## config.mk

```make
export PLATFORM = ihp-sg13g2
export DESIGN_NAME = vjtag_bus_ctrl
export DESIGN_NICKNAME = d
export VERILOG_FILES = /design/src/rtl/vjtag_bus_ctrl.sv
export SDC_FILE = /design/constraint.sdc
export NUM_CORES = 1
export LEC_CHECK = 0
export BUFFER_PORTS_ARGS = -buffer_cell sg13g2_buf_2
export CAP_MARGIN = 40
export CORE_MARGIN = 22
export CORE_UTILIZATION = 45
export CTS_BUF_LIST = sg13g2_buf_4 sg13g2_buf_8 sg13g2_buf_16
export DETAILED_ROUTE_END_ITERATION = 7
export PLACE_DENSITY = 0.7
export SYNTH_ARGS = -nofsm -noshare
export SYNTH_HDL_FRONTEND = slang
export SYNTH_SLANG_ARGS = --single-unit
```

## constraint.sdc

```tcl
create_clock -name tck -period 0.85 [get_ports tck]
set_input_delay 0.17 -clock tck [delete_from_list [all_inputs] [get_ports tck]]
set_output_delay 0.17 -clock tck [all_outputs]
set_load 0.1 [all_outputs]
```

## src/rtl/vjtag_bus_ctrl.sv

```systemverilog
// Virtual-JTAG command sequencer: scans host commands in, runs one req/ack bus transaction per CMD update.
// Optional bus timeout is built when VJTAG_BUS_CTRL_TIMEOUT_EN is defined.
module vjtag_bus_ctrl #(
    parameter int ADDR_W  = 6,
    parameter int DATA_W  = 16,
    parameter int TIMEOUT = 255
) (
    input  logic              tck,
    input  logic              reset,
    input  logic              tdi,
    output logic              tdo,
    input  logic [1:0]        ir_in,
    input  logic              virtual_state_cdr,
    input  logic              virtual_state_sdr,
    input  logic              virtual_state_udr,
    output logic              bus_req,
    output logic              bus_we,
    output logic [ADDR_W-1:0] bus_addr,
    output logic [DATA_W-1:0] bus_wdata,
    input  logic              bus_ack,
    input  logic [DATA_W-1:0] bus_rdata
);

    // state | meaning
    // IDLE  | no transaction outstanding, CMD update launches one
    // REQ   | bus_req asserted, waiting for bus_ack (or timeout)
    typedef enum logic {IDLE, REQ} state_t;

    localparam int W = 1 + ADDR_W + DATA_W;

    state_t              state;
    state_t              state_nxt;
    logic                busy;
    logic                expire;
    logic                timeout_bit;
    logic [W-1:0]        cmd_sr;
    logic [7:0]          stat_sr;
    logic                bypass_reg;
    logic [DATA_W-1:0]   last_rdata;
    logic [ADDR_W-1:0]   last_addr;
    logic                last_we;
    logic                overrun_flag;
    logic [3:0]          count;

    wire cmd_sel  = (ir_in == 2'd1);
    wire stat_sel = (ir_in == 2'd2);
    wire cmd_cdr  = virtual_state_cdr && cmd_sel;
    wire cmd_sdr  = virtual_state_sdr && cmd_sel;
    wire cmd_udr  = virtual_state_udr && cmd_sel;
    wire stat_cdr = virtual_state_cdr && stat_sel;
    wire stat_sdr = virtual_state_sdr && stat_sel;
    wire stat_udr = virtual_state_udr && stat_sel;

`ifdef VJTAG_BUS_CTRL_TIMEOUT_EN
    localparam logic [7:0] TIMER_LOAD = 8'(TIMEOUT - 1);

    // Down-counter loaded at launch; terminal count 0 marks the TIMEOUT-th REQ cycle.
    logic [7:0] timer;
    logic       timeout_flag;

    assign expire      = (state == REQ) && (timer == 8'd0) && !bus_ack;
    assign timeout_bit = timeout_flag;
`else
    assign expire      = 1'b0;
    assign timeout_bit = 1'b0;
`endif

    always_ff @(posedge tck) begin
        if (reset) begin
            state <= IDLE;
        end else begin
            state <= state_nxt;
        end
    end

    always_comb begin
        state_nxt = state;
        case (state)
            IDLE:    if (cmd_udr) state_nxt = REQ;
            REQ:     if (bus_ack || expire) state_nxt = IDLE;
            default: state_nxt = IDLE;
        endcase
    end

    always_comb begin
        busy    = (state == REQ);
        bus_req = (state == REQ);
    end

    always_comb begin
        if (cmd_sel)       tdo = cmd_sr[0];
        else if (stat_sel) tdo = stat_sr[0];
        else               tdo = bypass_reg;
    end

    always_ff @(posedge tck) begin
        if (reset) begin
            cmd_sr       <= '0;
            stat_sr      <= '0;
            bypass_reg   <= 1'b0;
            bus_we       <= 1'b0;
            bus_addr     <= '0;
            bus_wdata    <= '0;
            last_rdata   <= '0;
            last_addr    <= '0;
            last_we      <= 1'b0;
            overrun_flag <= 1'b0;
            count        <= '0;
`ifdef VJTAG_BUS_CTRL_TIMEOUT_EN
            timer        <= '0;
            timeout_flag <= 1'b0;
`endif
        end else begin
            bypass_reg <= tdi;

            if (cmd_cdr)      cmd_sr <= {last_rdata, last_addr, busy};
            else if (cmd_sdr) cmd_sr <= {tdi, cmd_sr[W-1:1]};

            if (stat_cdr)      stat_sr <= {count, last_we, overrun_flag, timeout_bit, busy};
            else if (stat_sdr) stat_sr <= {tdi, stat_sr[7:1]};

            // Sticky clears first so a same-edge event still sets its flag.
            if (stat_udr) begin
                overrun_flag <= 1'b0;
`ifdef VJTAG_BUS_CTRL_TIMEOUT_EN
                timeout_flag <= 1'b0;
`endif
            end

            if (state == IDLE && cmd_udr) begin
                bus_we    <= cmd_sr[0];
                bus_addr  <= cmd_sr[ADDR_W:1];
                bus_wdata <= cmd_sr[W-1:ADDR_W+1];
`ifdef VJTAG_BUS_CTRL_TIMEOUT_EN
                timer     <= TIMER_LOAD;
`endif
            end

            if (state == REQ) begin
                if (cmd_udr) overrun_flag <= 1'b1;
`ifdef VJTAG_BUS_CTRL_TIMEOUT_EN
                if (timer != 8'd0) timer <= timer - 8'd1;
`endif
                if (bus_ack) begin
                    count     <= count + 4'd1;
                    last_addr <= bus_addr;
                    last_we   <= bus_we;
                    if (!bus_we) last_rdata <= bus_rdata;
                end
`ifdef VJTAG_BUS_CTRL_TIMEOUT_EN
                else if (expire) begin
                    timeout_flag <= 1'b1;
                    last_rdata   <= '0;
                end
`endif
            end
        end
    end

endmodule
```

Yosys cells after proc, flatten, opt, wreduce, memory -nomap -nowiden

Cells that the tools add are included.

$add $sub $neg: 1
Eq/ne operators: 2
Muxes and demuxes: 12
Bitwise logic cells: 2
Reduce and logical (&&, ||, !) cells: 12

Operators by type and width:

| cell                                          | number |
|---|---|
| 2-to-1 mux 23 bit                             | 2 |
| 2-to-1 mux 8 bit                              | 2 |
| logical AND 1 bit                             | 7 |
| 2-to-1 mux 1 bit                              | 7 |
| adder 4 x 1 -> 4 bit, second input constant   | 1 |
| nonzero test 2 bit                            | 2 |
| AND reduction 3 bit                           | 1 |
| == test 2 x 1 -> 1 bit, second input constant | 1 |
| == test 2 bit, second input constant          | 1 |
| inverter 1 bit                                | 2 |
| one-hot mux 1 bit (2 select lines)            | 1 |
| AND reduction 2 bit                           | 1 |
| OR reduction 2 bit                            | 1 |

Flip-flop bits (word level): 84
Output and inout bits: 25
Logic and storage cells: 42

Logic depth before layout (Yosys ltp)

Gate-level depths: netlist of run 1.

Word-level depth: 5
Gate-level depth with buffers: 6

Least setup slack after synthesis of run 1

No wires, ideal clock.

Kind: flip-flop to flip-flop
Start: register state, in the netlist bus_req
End: register last_rdata[10]
Stages on the path, launching flop included: 6
Data arrival time: 1.096 ns
Setup time: 0.126 ns
Path slack: -0.372 ns
Buffers on the path: 1
Cell sequence: dfrbpq_1 -> nand2_2 -> nor2_2 -> buf_8 -> nand2_1 -> a21oi_1

Longest elaborated chain between the ends: 1

RTL lines:

| item                                 | line | source |
|---|---|---|
| start: declaration                   | 31   | `state_t state;` |
| start signal: assignment             | 72   | `state <= state_nxt;` |
| AND reduction 3 bit (no source line) | n/a  |  |
| end signal: assignment               | 148  | `if (!bus_we) last_rdata <= bus_rdata;` |
| end: declaration                     | 39   | `logic [DATA_W-1:0] last_rdata;` |

No other way between the ends.
A chain may end at the register's enable or synchronous reset.

Worst setup path in the final report of run 1

Start: register bypass_reg
End: output tdo

Longest elaborated chain between the ends: 2

RTL lines:

| item                     | line | source |
|---|---|---|
| start: declaration       | 38   | `logic bypass_reg;` |
| start signal: assignment | 114  | `bypass_reg <= tdi;` |
| 2-to-1 mux 1 bit         | 92   | `else if (stat_sel) tdo = stat_sr[0];` |
| 2-to-1 mux 1 bit         | 91   | `if (cmd_sel) tdo = cmd_sr[0];` |
| end: declaration         | 11   | `output logic tdo,` |

No other way between the ends.

==> reports/metrics.csv, run 1 <==
stage;metric;value;unit
outcome;status;finished, violations left;
outcome;failing checks;max-fanout violations, negative setup slack;
drt;Initial DRT Pass Iterations;4;
place;GPL Wtd Cong;0.4972;
sta;setup ws final;-0.3245;ns
cells_and_area;most common cell after layout, fill and taps aside;tiehi;
clock_network;root buf cell;buf_4;
worst_setup_path;startpoint types;register;
floorplanning;Die Span X;169.4;µm
global_routing;GR Util All Layers;6.446;%
cells_and_area;P&R area growth vs syn;57.93;%
sta;Slew Limit Fails;0;
sta;setup TNS;-5.318;ns
clock_network;Max clock buf depth;2;
drt;Metal2 WL;7907;µm
drt;vias;3388;
synth;Cell variety after synth;26;
cells_and_area;n_diodes;0;
synth;sequential share of the synthesized area;58.12;%
power;Comb pwr share;5.2;%
drt;Metal3 WL;5688;µm
clock_network;CTS tree;built;
drt;drt drc;0;
place;Buffers on Ports;49;
floorplanning;FP Rows;33;
cells_and_area;max reg flops;23;
synth;Synth Cell Area;0.007082;mm²
power;Sw Ratio;15.52;%
sta;max-fanout violation count;1;
drt;DRT antenna net count;0;
drt;Metal4 routed WL;331;µm
sta;Setup-failing EPs final;65;
clock_network;CTS H-tree lvls;4;
worst_setup_path;R2R cell count;7;
place;DP Wirelength;9835;µm
cells_and_area;commonest non-fill, non-tap cells in the layout;84 x tiehi, 68 x nand2_1, 58 x nand2_2, 58 x dfrbpq_1, 49 x buf_1;
floorplanning;die area;0.02871;mm²
sta;Worst Max-Slew Pin Slew;0.3291;ns
worst_setup_path;WS Path Type;register to output pin;
job;Max-cap violations;0;
worst_setup_path;Data required, critical path;0.68;ns
floorplanning;Starting Density;45.32;%
floorplanning;Die Ht;169.4;µm
clock_network;clk slew on worst S/H paths;0.04;ns
cells_and_area;share of layout cells above drive strength 1;36.14;%
clock_network;Clock Sinks;84;
drt;Routed WL;13930;µm
cells_and_area;Final Core Density;71.57;%
sta;Slew headroom;86.87;%
global_routing;largest net degree at the start of global routing;17;
hold_path;HP Class;primary input to register;
synth;YS warnings;1;
sta;Final Hold Viols;0;
drt;Wirelength per Cell;21.33;µm
sta;Clock Skew;0.008107;ns
floorplanning;Core Box Area;0.01563;mm²
synth;Synth Instances;408;
hold_path;WHS Path Cells;4;
cells_and_area;Layout Nets;665;
drt;Initial DRC Count;133;
sta;RSZ-0062 raised after global routing;true;
cells_and_area;Most flops, register;cmd_sr;
clock_network;Inserted Clock Buffers;17;
synth;Synth Register Bits;84;
sta;Tcrit/Tclk final;138.2;%
synth;syn_area_per_cell;17.36;µm²
power;Pint;8.550;mW
power;PwrDens;904.9;mW/mm²
global_routing;initial antenna violation count;0;
global_routing;grt ovf;0;
drt;routed vias/inst;5.188;
power;clock share of power;41.5;%
power;switching pwr;1.570;mW
worst_setup_path;arrival time of the worst setup path;1.00;ns
global_routing;vias in the first global route;3514;
sta;Final min period;1.174;ns
sta;Highest Clock Rate;851.4;MHz
clock_network;clock latency on the worst-skew pair;0.46;ns
worst_setup_path;CP max FO;2;
worst_setup_path;critical path capture point type;output pin;
floorplanning;# Taps;0;
power;Max VDD drop;17620;µV
cells_and_area;biggest regs;cmd_sr: 23 flops, bus_wdata: 16 flops, last_rdata: 16 flops;
global_routing;first-pass GRT wire length;21230;µm
power;Sequential Power Share;53.2;%
floorplanning;Ports;50;
power;P_leak;397.1;nW
## cells by family after synthesis
family          Yosys count  synth area share [%]
compound gates          113                 15.38
xor+xnor                  4                0.8200
buf+inv                  28                 4.638
simple gates            177                 20.68
other cells               1                0.1025
flops                    84                 58.12
mux                       1                0.2563
## power by group through the flow
stage / Clock [mW] / Combinational, mW / Sequential [mW]
2_1_floorplan: 0 / 0.224 / 5.45
3_3_place_gp: 0 / 0.394 / 5.44
3_5_place_dp: 0 / 0.400 / 5.44
4_1_cts: 4.26 / 0.471 / 5.39
5_1_grt: 4.44 / 0.568 / 5.39
6_report: 4.20 / 0.528 / 5.39
## per-stage QoR
step	cells	hold slack (ns)	total power, mW	area [µm²]	setup WS, ns
after floorplan	491	0.2601	5.671	7733	-0.1560
after global placement	582	0.2717	5.835	8617	-0.07169
after detailed placement	582	0.2770	5.842	8617	-0.1277
after CTS	648	0.001043	10.12	10660	-0.3446
after global routing	653	0.02177	10.39	11180	-0.3937
final	653	0.01769	10.12	11180	-0.3245
## worst max-delay path, cell delays in order, from the launching register on
cell      delay, ns
dfrbpq_2       0.19
nand2b_1       0.07
o21ai_1        0.07
a21oi_2        0.11
buf_16         0.11
## per-layer routing
metal,up-vias,GRT usage (%),share of wire (%)
Metal3,61,9.932,41
Metal1,1843,-,-
Metal5,-,0,0
Metal2,1484,16.53,57
Metal4,0,0.1270,2.4
## timing repair
item | 4_1_cts | 5_1_grt
setup buffers | 15 | 5
resized for setup | 108 | 70
endpoints found under the setup margin | 65 | 68
pin swaps | 3 | 19
hold buffers | 19 | 0
endpoints found under the hold margin | 22 | 0
## layout make-up
class / instances / area [µm²]
Clock buffer: 17 / 740.3
Multi-Input combinational cell: 295 / 2972
Sequential cell: 84 / 4162
Timing Repair Buffer: 157 / 2613
Inverter: 1 / 5.443
Clock inverter: 15 / 81.65
Fill cell: 650 / 4443
Tie cell: 84 / 609.6
## worst paths after layout
| path | slack, ns | endpoint | startpoint |
|---|---|---|---|
| setup / recovery | -0.32 | tdo | bypass_reg |
| setup reg to reg | -0.12 | bus_addr[3] | bus_req |
| hold reg to reg | 0.29 | stat_sr[7] | stat_sr[7] |
| hold / removal | 0.02 | overrun_flag | ir_in[1] |
## cells in the mapped netlist, drive strengths merged
master  instances  area, µm²
nor2            7      54.43
xnor2           1      14.52
tiehi           1      7.258
a21oi          51      473.6
or2             1      9.072
nor2b          31      288.5
a22oi          30      325.5
nor3            1      9.072
inv             1      5.443
nand3           2      18.14
and2            2      18.14
buf            27      323.0
xor2            3      43.55
mux2            1      18.14
nand2         126      994.3
nand2b          5      50.80
nand4           2      21.77
dfrbpq         84       4115
o21ai          32      290.3
(Power assumes the default switching activity.)
==> inputs of run 2 (changes only) <==
--- a/config.mk
+++ b/config.mk
@@ -7,11 +7,13 @@
 export LEC_CHECK = 0
 export BUFFER_PORTS_ARGS = -buffer_cell sg13g2_buf_2
 export CAP_MARGIN = 40
+export CELL_PAD_IN_SITES_DETAIL_PLACEMENT = 1
+export CELL_PAD_IN_SITES_GLOBAL_PLACEMENT = 1
 export CORE_MARGIN = 22
-export CORE_UTILIZATION = 45
+export CORE_UTILIZATION = 42
 export CTS_BUF_LIST = sg13g2_buf_4 sg13g2_buf_8 sg13g2_buf_16
 export DETAILED_ROUTE_END_ITERATION = 7
-export PLACE_DENSITY = 0.7
+export PLACE_DENSITY = 0.79
 export SYNTH_ARGS = -nofsm -noshare
 export SYNTH_HDL_FRONTEND = slang
 export SYNTH_SLANG_ARGS = --single-unit
==> run 2 against run 1 <==
- the flow still finishes with violations (max-fanout violations, negative setup slack)
- sequential share of layout area fell by 1.6 points
- global-route usage rose by 1.3 points
- critical path type unchanged
- largest power group unchanged
- count of clock-buffer cells in the layout did not move
- register-to-register slack got worse by 0.05 ns
- total power rose by 2.6%
- critical endpoint unchanged
- cell count rose by 2.8%
- highest routed layer is now Metal5
- flip-flop and latch count did not move
- clock skew fell by 0.0038 ns
- design area rose by 4.5%
- maximum frequency fell by 2.2%
- routed wire length rose by 57%
==> reports/metrics.csv, run 2 (synthesized netlist as in run 1, its figures left out) <==
stage;metric;value;unit
outcome;status;finished, violations left;
outcome;failing checks;max-fanout violations, negative setup slack;
cells_and_area;Post-Layout Cell Count;671;
hold_path;WHS Path Cells;4;
worst_setup_path;arrival time of the worst setup path;1.03;ns
worst_setup_path;R2R cell count;9;
clock_network;Clock Sinks;84;
cells_and_area;most common cell after layout, fill and taps aside;nand2_2;
global_routing;vias in the first global route;3905;
worst_setup_path;WP depth;4;
global_routing;grt ovf;0;
floorplanning;Die Span X;173.9;µm
sta;Min Hold Slack;0.02994;ns
clock_network;Inserted Clock Buffers;17;
worst_setup_path;largest stage delay on the critical path;0.18;ns
sta;Slew headroom;86.62;%
cells_and_area;share of layout cells above drive strength 1;42.47;%
worst_setup_path;critical path capture point type;output pin;
drt;Wirelength per Cell;32.50;µm
worst_setup_path;Data required, critical path;0.68;ns
worst_setup_path;CP Cell Sequence;mux2_1 -> nor2_1 -> a21oi_2 -> buf_16;
drt;drt drc;0;
global_routing;initial antenna violation count;0;
floorplanning;Core Box Area;0.01666;mm²
clock_network;clk slew on worst S/H paths;0.04;ns
cells_and_area;Final Core Density;70.14;%
sta;Highest Clock Rate;832.7;MHz
sta;Worst Max-Slew Pin Slew;0.3354;ns
cells_and_area;Multi-input gate area;0.003161;mm²
cells_and_area;P&R area growth vs syn;64.98;%
place;GPL Wtd Cong;0.5087;
floorplanning;# Taps;0;
drt;routed vias/inst;5.946;
place;DP Worst Slack;-0.2971;ns
hold_path;HP Class;primary input to register;
clock_network;root buf cell;buf_4;
cells_and_area;Layout Nets;683;
global_routing;first-pass GRT wire length;26700;µm
floorplanning;FP Rows;34;
clock_network;Max clock buf depth;2;
drt;Initial DRT Pass Iterations;4;
cells_and_area;Most flops, register;cmd_sr;
worst_setup_path;startpoint types;register;
drt;vias;3990;
place;DP Wirelength;11170;µm
floorplanning;Starting Density;42.52;%
clock_network;CTS tree;built;
job;Max-cap violations;0;
sta;setup ws final;-0.3509;ns
drt;Routed WL;21810;µm
global_routing;largest net degree at the start of global routing;17;
power;P_leak;357.2;nW
worst_setup_path;CP bufs+invs;1;
sta;Slew Limit Fails;0;
cells_and_area;commonest non-fill, non-tap cells in the layout;98 x nand2_2, 84 x tiehi, 64 x buf_1, 59 x dfrbpq_1, 46 x a21oi_2;
sta;Final Hold Viols;0;
power;PwrDens;888.8;mW/mm²
worst_setup_path;CP max FO;2;
drt;DRT antenna net count;0;
place;placed cells;585;
floorplanning;Die Ht;173.9;µm
cells_and_area;Filler cells;955;
drt;Initial DRC Count;332;
global_routing;GR Util All Layers;7.794;%
clock_network;clock latency on the worst-skew pair;0.47;ns
place;Buffers on Ports;49;
cells_and_area;FF/Latch Area;0.004160;mm²
worst_setup_path;WS Path Type;register to output pin;
sta;Tcrit/Tclk final;141.3;%
cells_and_area;biggest regs;cmd_sr: 23 flops, bus_wdata: 16 flops, last_rdata: 16 flops;
sta;Setup-failing EPs final;78;
worst_setup_path;largest delay contributor family on the critical path;flip-flops;
floorplanning;Ports;50;
power;Max VDD drop;22300;µV
floorplanning;die area;0.03022;mm²
sta;Clock Skew;0.004318;ns
sta;RSZ-0062 raised after global routing;true;
sta;max-fanout violation count;1;
cells_and_area;max reg flops;23;
sta;Final min period;1.201;ns
worst_setup_path;crit path max-delay cell type;dfrbpq_1;
cells_and_area;n_diodes;0;
clock_network;CTS H-tree lvls;4;
[run 2: cell type report]
| cell class | instances | share of cell area (%) |
|---|---|---|
| Sequential cell | 84 | 35.61 |
| Multi-Input combinational cell | 295 | 27.05 |
| Timing Repair Buffer | 175 | 25.03 |
| Clock buffer | 17 | 6.336 |
| Tie cell | 84 | 5.218 |
| Clock inverter | 15 | 0.6989 |
| Inverter | 1 | 0.04659 |
[run 2: timing repair]
action	CTS	global route
gates resized for setup	114	124
endpoints found under the hold margin	21	0
pin swaps	8	33
hold buffers	20	0
setup buffers	17	19
endpoints found under the setup margin	59	75
[run 2: routing by layer]
| metal | up-vias | wire, µm | global-route usage, % |
|---|---|---|---|
| Metal5 | - | 33 | 0 |
| Metal2 | 1948 | 12380 | 21.20 |
| Metal3 | 162 | 7973 | 11.02 |
| Metal1 | 1877 | - | - |
| Metal4 | 3 | 1421 | 0.2394 |
[run 2: worst reg2reg max path: stages, from the launching register on]
cell	delay (ns)
dfrbpq_2	0.20
buf_8	0.08
nor2b_2	0.07
buf_2	0.09
nand2_2	0.06
buf_8	0.11
buf_1	0.08
buf_1	0.07
nand2_1	0.04
a21oi_1	0.08
[run 2: worst paths after layout]
kind	start	to	slack, ns
setup / recovery	stat_sr[0]	tdo	-0.35
hold / removal	virtual_state_udr	overrun_flag	0.03
setup reg to reg	bus_req	bus_wdata[13]	-0.17
hold reg to reg	stat_sr[4]	stat_sr[4]	0.29
[run 2: stage by stage]
| step | setup TNS (ns) | area (µm²) | power (mW) |
|---|---|---|---|
| global route | -10.74 | 11680 | 10.65 |
| CTS | -3.493 | 10790 | 10.21 |
| detailed placement | -8.687 | 8696 | 5.871 |
| finish | -7.846 | 11680 | 10.38 |
| global placement | -4.124 | 8689 | 5.859 |
| floorplan | -4.444 | 7733 | 5.671 |
[run 2: where the power goes]
group	switching (mW)	internal [mW]	total, mW
clock	1.42	2.93	4.35
sequential	0.0145	5.37	5.39
combinational	0.351	0.293	0.645
total	1.78	8.60	10.4
==> inputs of run 3 (changes only) <==
--- a/config.mk
+++ b/config.mk
@@ -10,10 +10,11 @@
 export CELL_PAD_IN_SITES_DETAIL_PLACEMENT = 1
 export CELL_PAD_IN_SITES_GLOBAL_PLACEMENT = 1
 export CORE_MARGIN = 22
-export CORE_UTILIZATION = 42
+export CORE_UTILIZATION = 45
 export CTS_BUF_LIST = sg13g2_buf_4 sg13g2_buf_8 sg13g2_buf_16
 export DETAILED_ROUTE_END_ITERATION = 7
-export PLACE_DENSITY = 0.79
+export PLACE_DENSITY = 0.8
+export SLEW_MARGIN = 20
 export SYNTH_ARGS = -nofsm -noshare
 export SYNTH_HDL_FRONTEND = slang
 export SYNTH_SLANG_ARGS = --single-unit
==> constraint.sdc (replaced) <==
create_clock -name tck -period 1.6 [get_ports tck]
set_input_delay 0.32 -clock tck [delete_from_list [all_inputs] [get_ports tck]]
set_output_delay 0.32 -clock tck [all_outputs]
set_load 0.1 [all_outputs]
==> run 3 against run 2 <==
- the run ends with max-fanout violations unresolved
- non-clock buffer count down 85
- critical path depth did not move
- combinational power shrank 74%
- critical endpoint unchanged
- largest power group unchanged
==> reports/metrics.csv, run 3 (synthesized netlist as in run 1, its figures left out) <==
stage;metric;value;unit
outcome;status;finished, violations left;
outcome;failing checks;max-fanout violations;
clock_network;# hold bufs at CTS;0;
sta;RSZ-0062 raised after global routing;false;
clock_network;CTS H-tree lvls;4;
sta;max-fanout violation count;1;
global_routing;largest net degree at the start of global routing;17;
place;GPL Wtd Cong;0.4961;
hold_path;Min-Delay Endpoint;last_rdata[13];
clock_network;Clock Sinks;84;
cells_and_area;share of layout cells above drive strength 1;16.12;%
worst_setup_path;Worst setup startpoint;bypass_reg;
clock_network;Post-CTS Repair Setup Buffers;0;
drt;DRT antenna net count;0;
floorplanning;Starting Density;45.32;%
floorplanning;Die Span X;169.4;µm
drt;routed vias/inst;5.384;
sta;Highest Clock Rate;684.9;MHz
power;P_leak;410.5;nW
floorplanning;Die Ht;169.4;µm
floorplanning;Core Box Area;0.01563;mm²
worst_setup_path;arrival time of the worst setup path;1.14;ns
power;Max VDD drop;9398;µV
clock_network;clock latency on the worst-skew pair;0.46;ns
floorplanning;die area;0.02871;mm²
sta;Worst Max-Slew Pin Slew;0.3286;ns
power;PwrDens;589.3;mW/mm²
worst_setup_path;reg-to-reg setup timing slack;0.45;ns
power;Pwr Total;5.250;mW
global_routing;initial antenna violation count;0;
cells_and_area;n_diodes;0;
clock_network;root buf cell;buf_4;
sta;setup ws final;0.1400;ns
drt;Wirelength per Cell;23.24;µm
hold_path;WHS Path Cells;3;
clock_network;Max clock buf depth;2;
sta;Final Hold Viols;0;
drt;vias;3139;
sta;setup TNS;0;ns
worst_setup_path;critical path capture point type;output pin;
cells_and_area;Most flops, register;cmd_sr;
cells_and_area;Final Core Density;57.01;%
worst_setup_path;R2R cell count;5;
clock_network;clk slew on worst S/H paths;0.04;ns
global_routing;GR Util All Layers;6.646;%
sta;Slew headroom;86.89;%
sta;Slew Limit Fails;0;
global_routing;first-pass GRT wire length;21800;µm
drt;Initial DRC Count;114;
clock_network;CTS-repair resized insts;0;
place;DP Wirelength;10430;µm
worst_setup_path;Data required, critical path;1.28;ns
cells_and_area;most common cell after layout, fill and taps aside;nand2_1;
global_routing;grt ovf;0;
cells_and_area;max reg flops;23;
worst_setup_path;CP max FO;2;
sta;Setup-failing EPs final;0;
clock_network;Inserted Clock Buffers;17;
sta;Tcrit/Tclk final;91.25;%
cells_and_area;commonest non-fill, non-tap cells in the layout;104 x nand2_1, 84 x dfrbpq_1, 84 x tiehi, 49 x a21oi_1, 49 x buf_2;
worst_setup_path;R2R Path End;last_rdata[9];
job;Max-cap violations;0;
worst_setup_path;RR Startpoint;bus_req;
floorplanning;FP Rows;33;
hold_path;min-delay src;bus_rdata[13];
drt;Initial DRT Pass Iterations;4;
cells_and_area;P&R area growth vs syn;25.80;%
place;DP Worst Slack;0.2625;ns
sta;Clock Skew;0.005260;ns
floorplanning;# Taps;0;
worst_setup_path;WS Path Type;register to output pin;
global_routing;vias in the first global route;3453;
drt;drt drc;0;
cells_and_area;Layout Nets;598;
cells_and_area;biggest regs;cmd_sr: 23 flops, bus_wdata: 16 flops, last_rdata: 16 flops;
hold_path;HP Class;primary input to register;
drt;Routed WL;13550;µm
worst_setup_path;startpoint types;register;
clock_network;CTS tree;built;
sta;Final min period;1.460;ns
floorplanning;Ports;50;
place;Buffers on Ports;49;
-- run 3: changes by cell type in the layout (fill, tap and decap cells not counted), sizes merged --
cell	change
buf	-65
dlygate4sd3	-20
inv	-3
-- run 3: how the worst max path moves through the flow --
stage / endpoint / cells after the start
6_report: tdo / 4
5_1_grt: tdo / 4
4_1_cts: tdo / 4
3_5_place_dp: bus_wdata[10] / 6
3_3_place_gp: bus_wdata[7] / 6
2_1_floorplan: tdo / 3
-- run 3: power breakdown --
group	switching (mW)	internal, mW
Clock	0.671	1.55
Combinational	0.124	0.0460
Sequential	0.00652	2.85
Total	0.802	4.45
-- run 3: metal layers --
metal / vias up / wire length (µm) / part of all wire [%] / global-route usage, %
Metal1: 1702 / - / - / -
Metal3: 34 / 5777 / 43 / 10.09
Metal5: - / 0 / 0 / 0
Metal4: 0 / 197 / 1.5 / 0.04763
Metal2: 1403 / 7572 / 56 / 17.32
-- run 3: through the flow --
| step | cell area, µm² | cells | hold slack (ns) |
|---|---|---|---|
| 4_1_cts | 8909 | 583 | 0.02400 |
| 3_3_place_gp | 8103 | 554 | 0.2719 |
| 2_1_floorplan | 7684 | 491 | 0.2605 |
| 6_report | 8909 | 583 | 0.03384 |
| 3_5_place_dp | 8103 | 554 | 0.2742 |
| 5_1_grt | 8909 | 583 | 0.008303 |
-- run 3: worst max-delay path: stages (launching register included) --
cell	delay, ns
dfrbpq_1	0.19
nand2b_1	0.08
o21ai_1	0.06
a21oi_1	0.12
buf_2	0.24
-- run 3: layout make-up --
class	count	area, µm²
Multi-Input combinational cell	295	2631
Sequential cell	84	4115
Fill cell	1034	6719
Timing Repair Buffer	90	742.1
Tie cell	84	609.6
Clock inverter	12	65.32
Clock buffer	17	740.3
Inverter	1	5.443
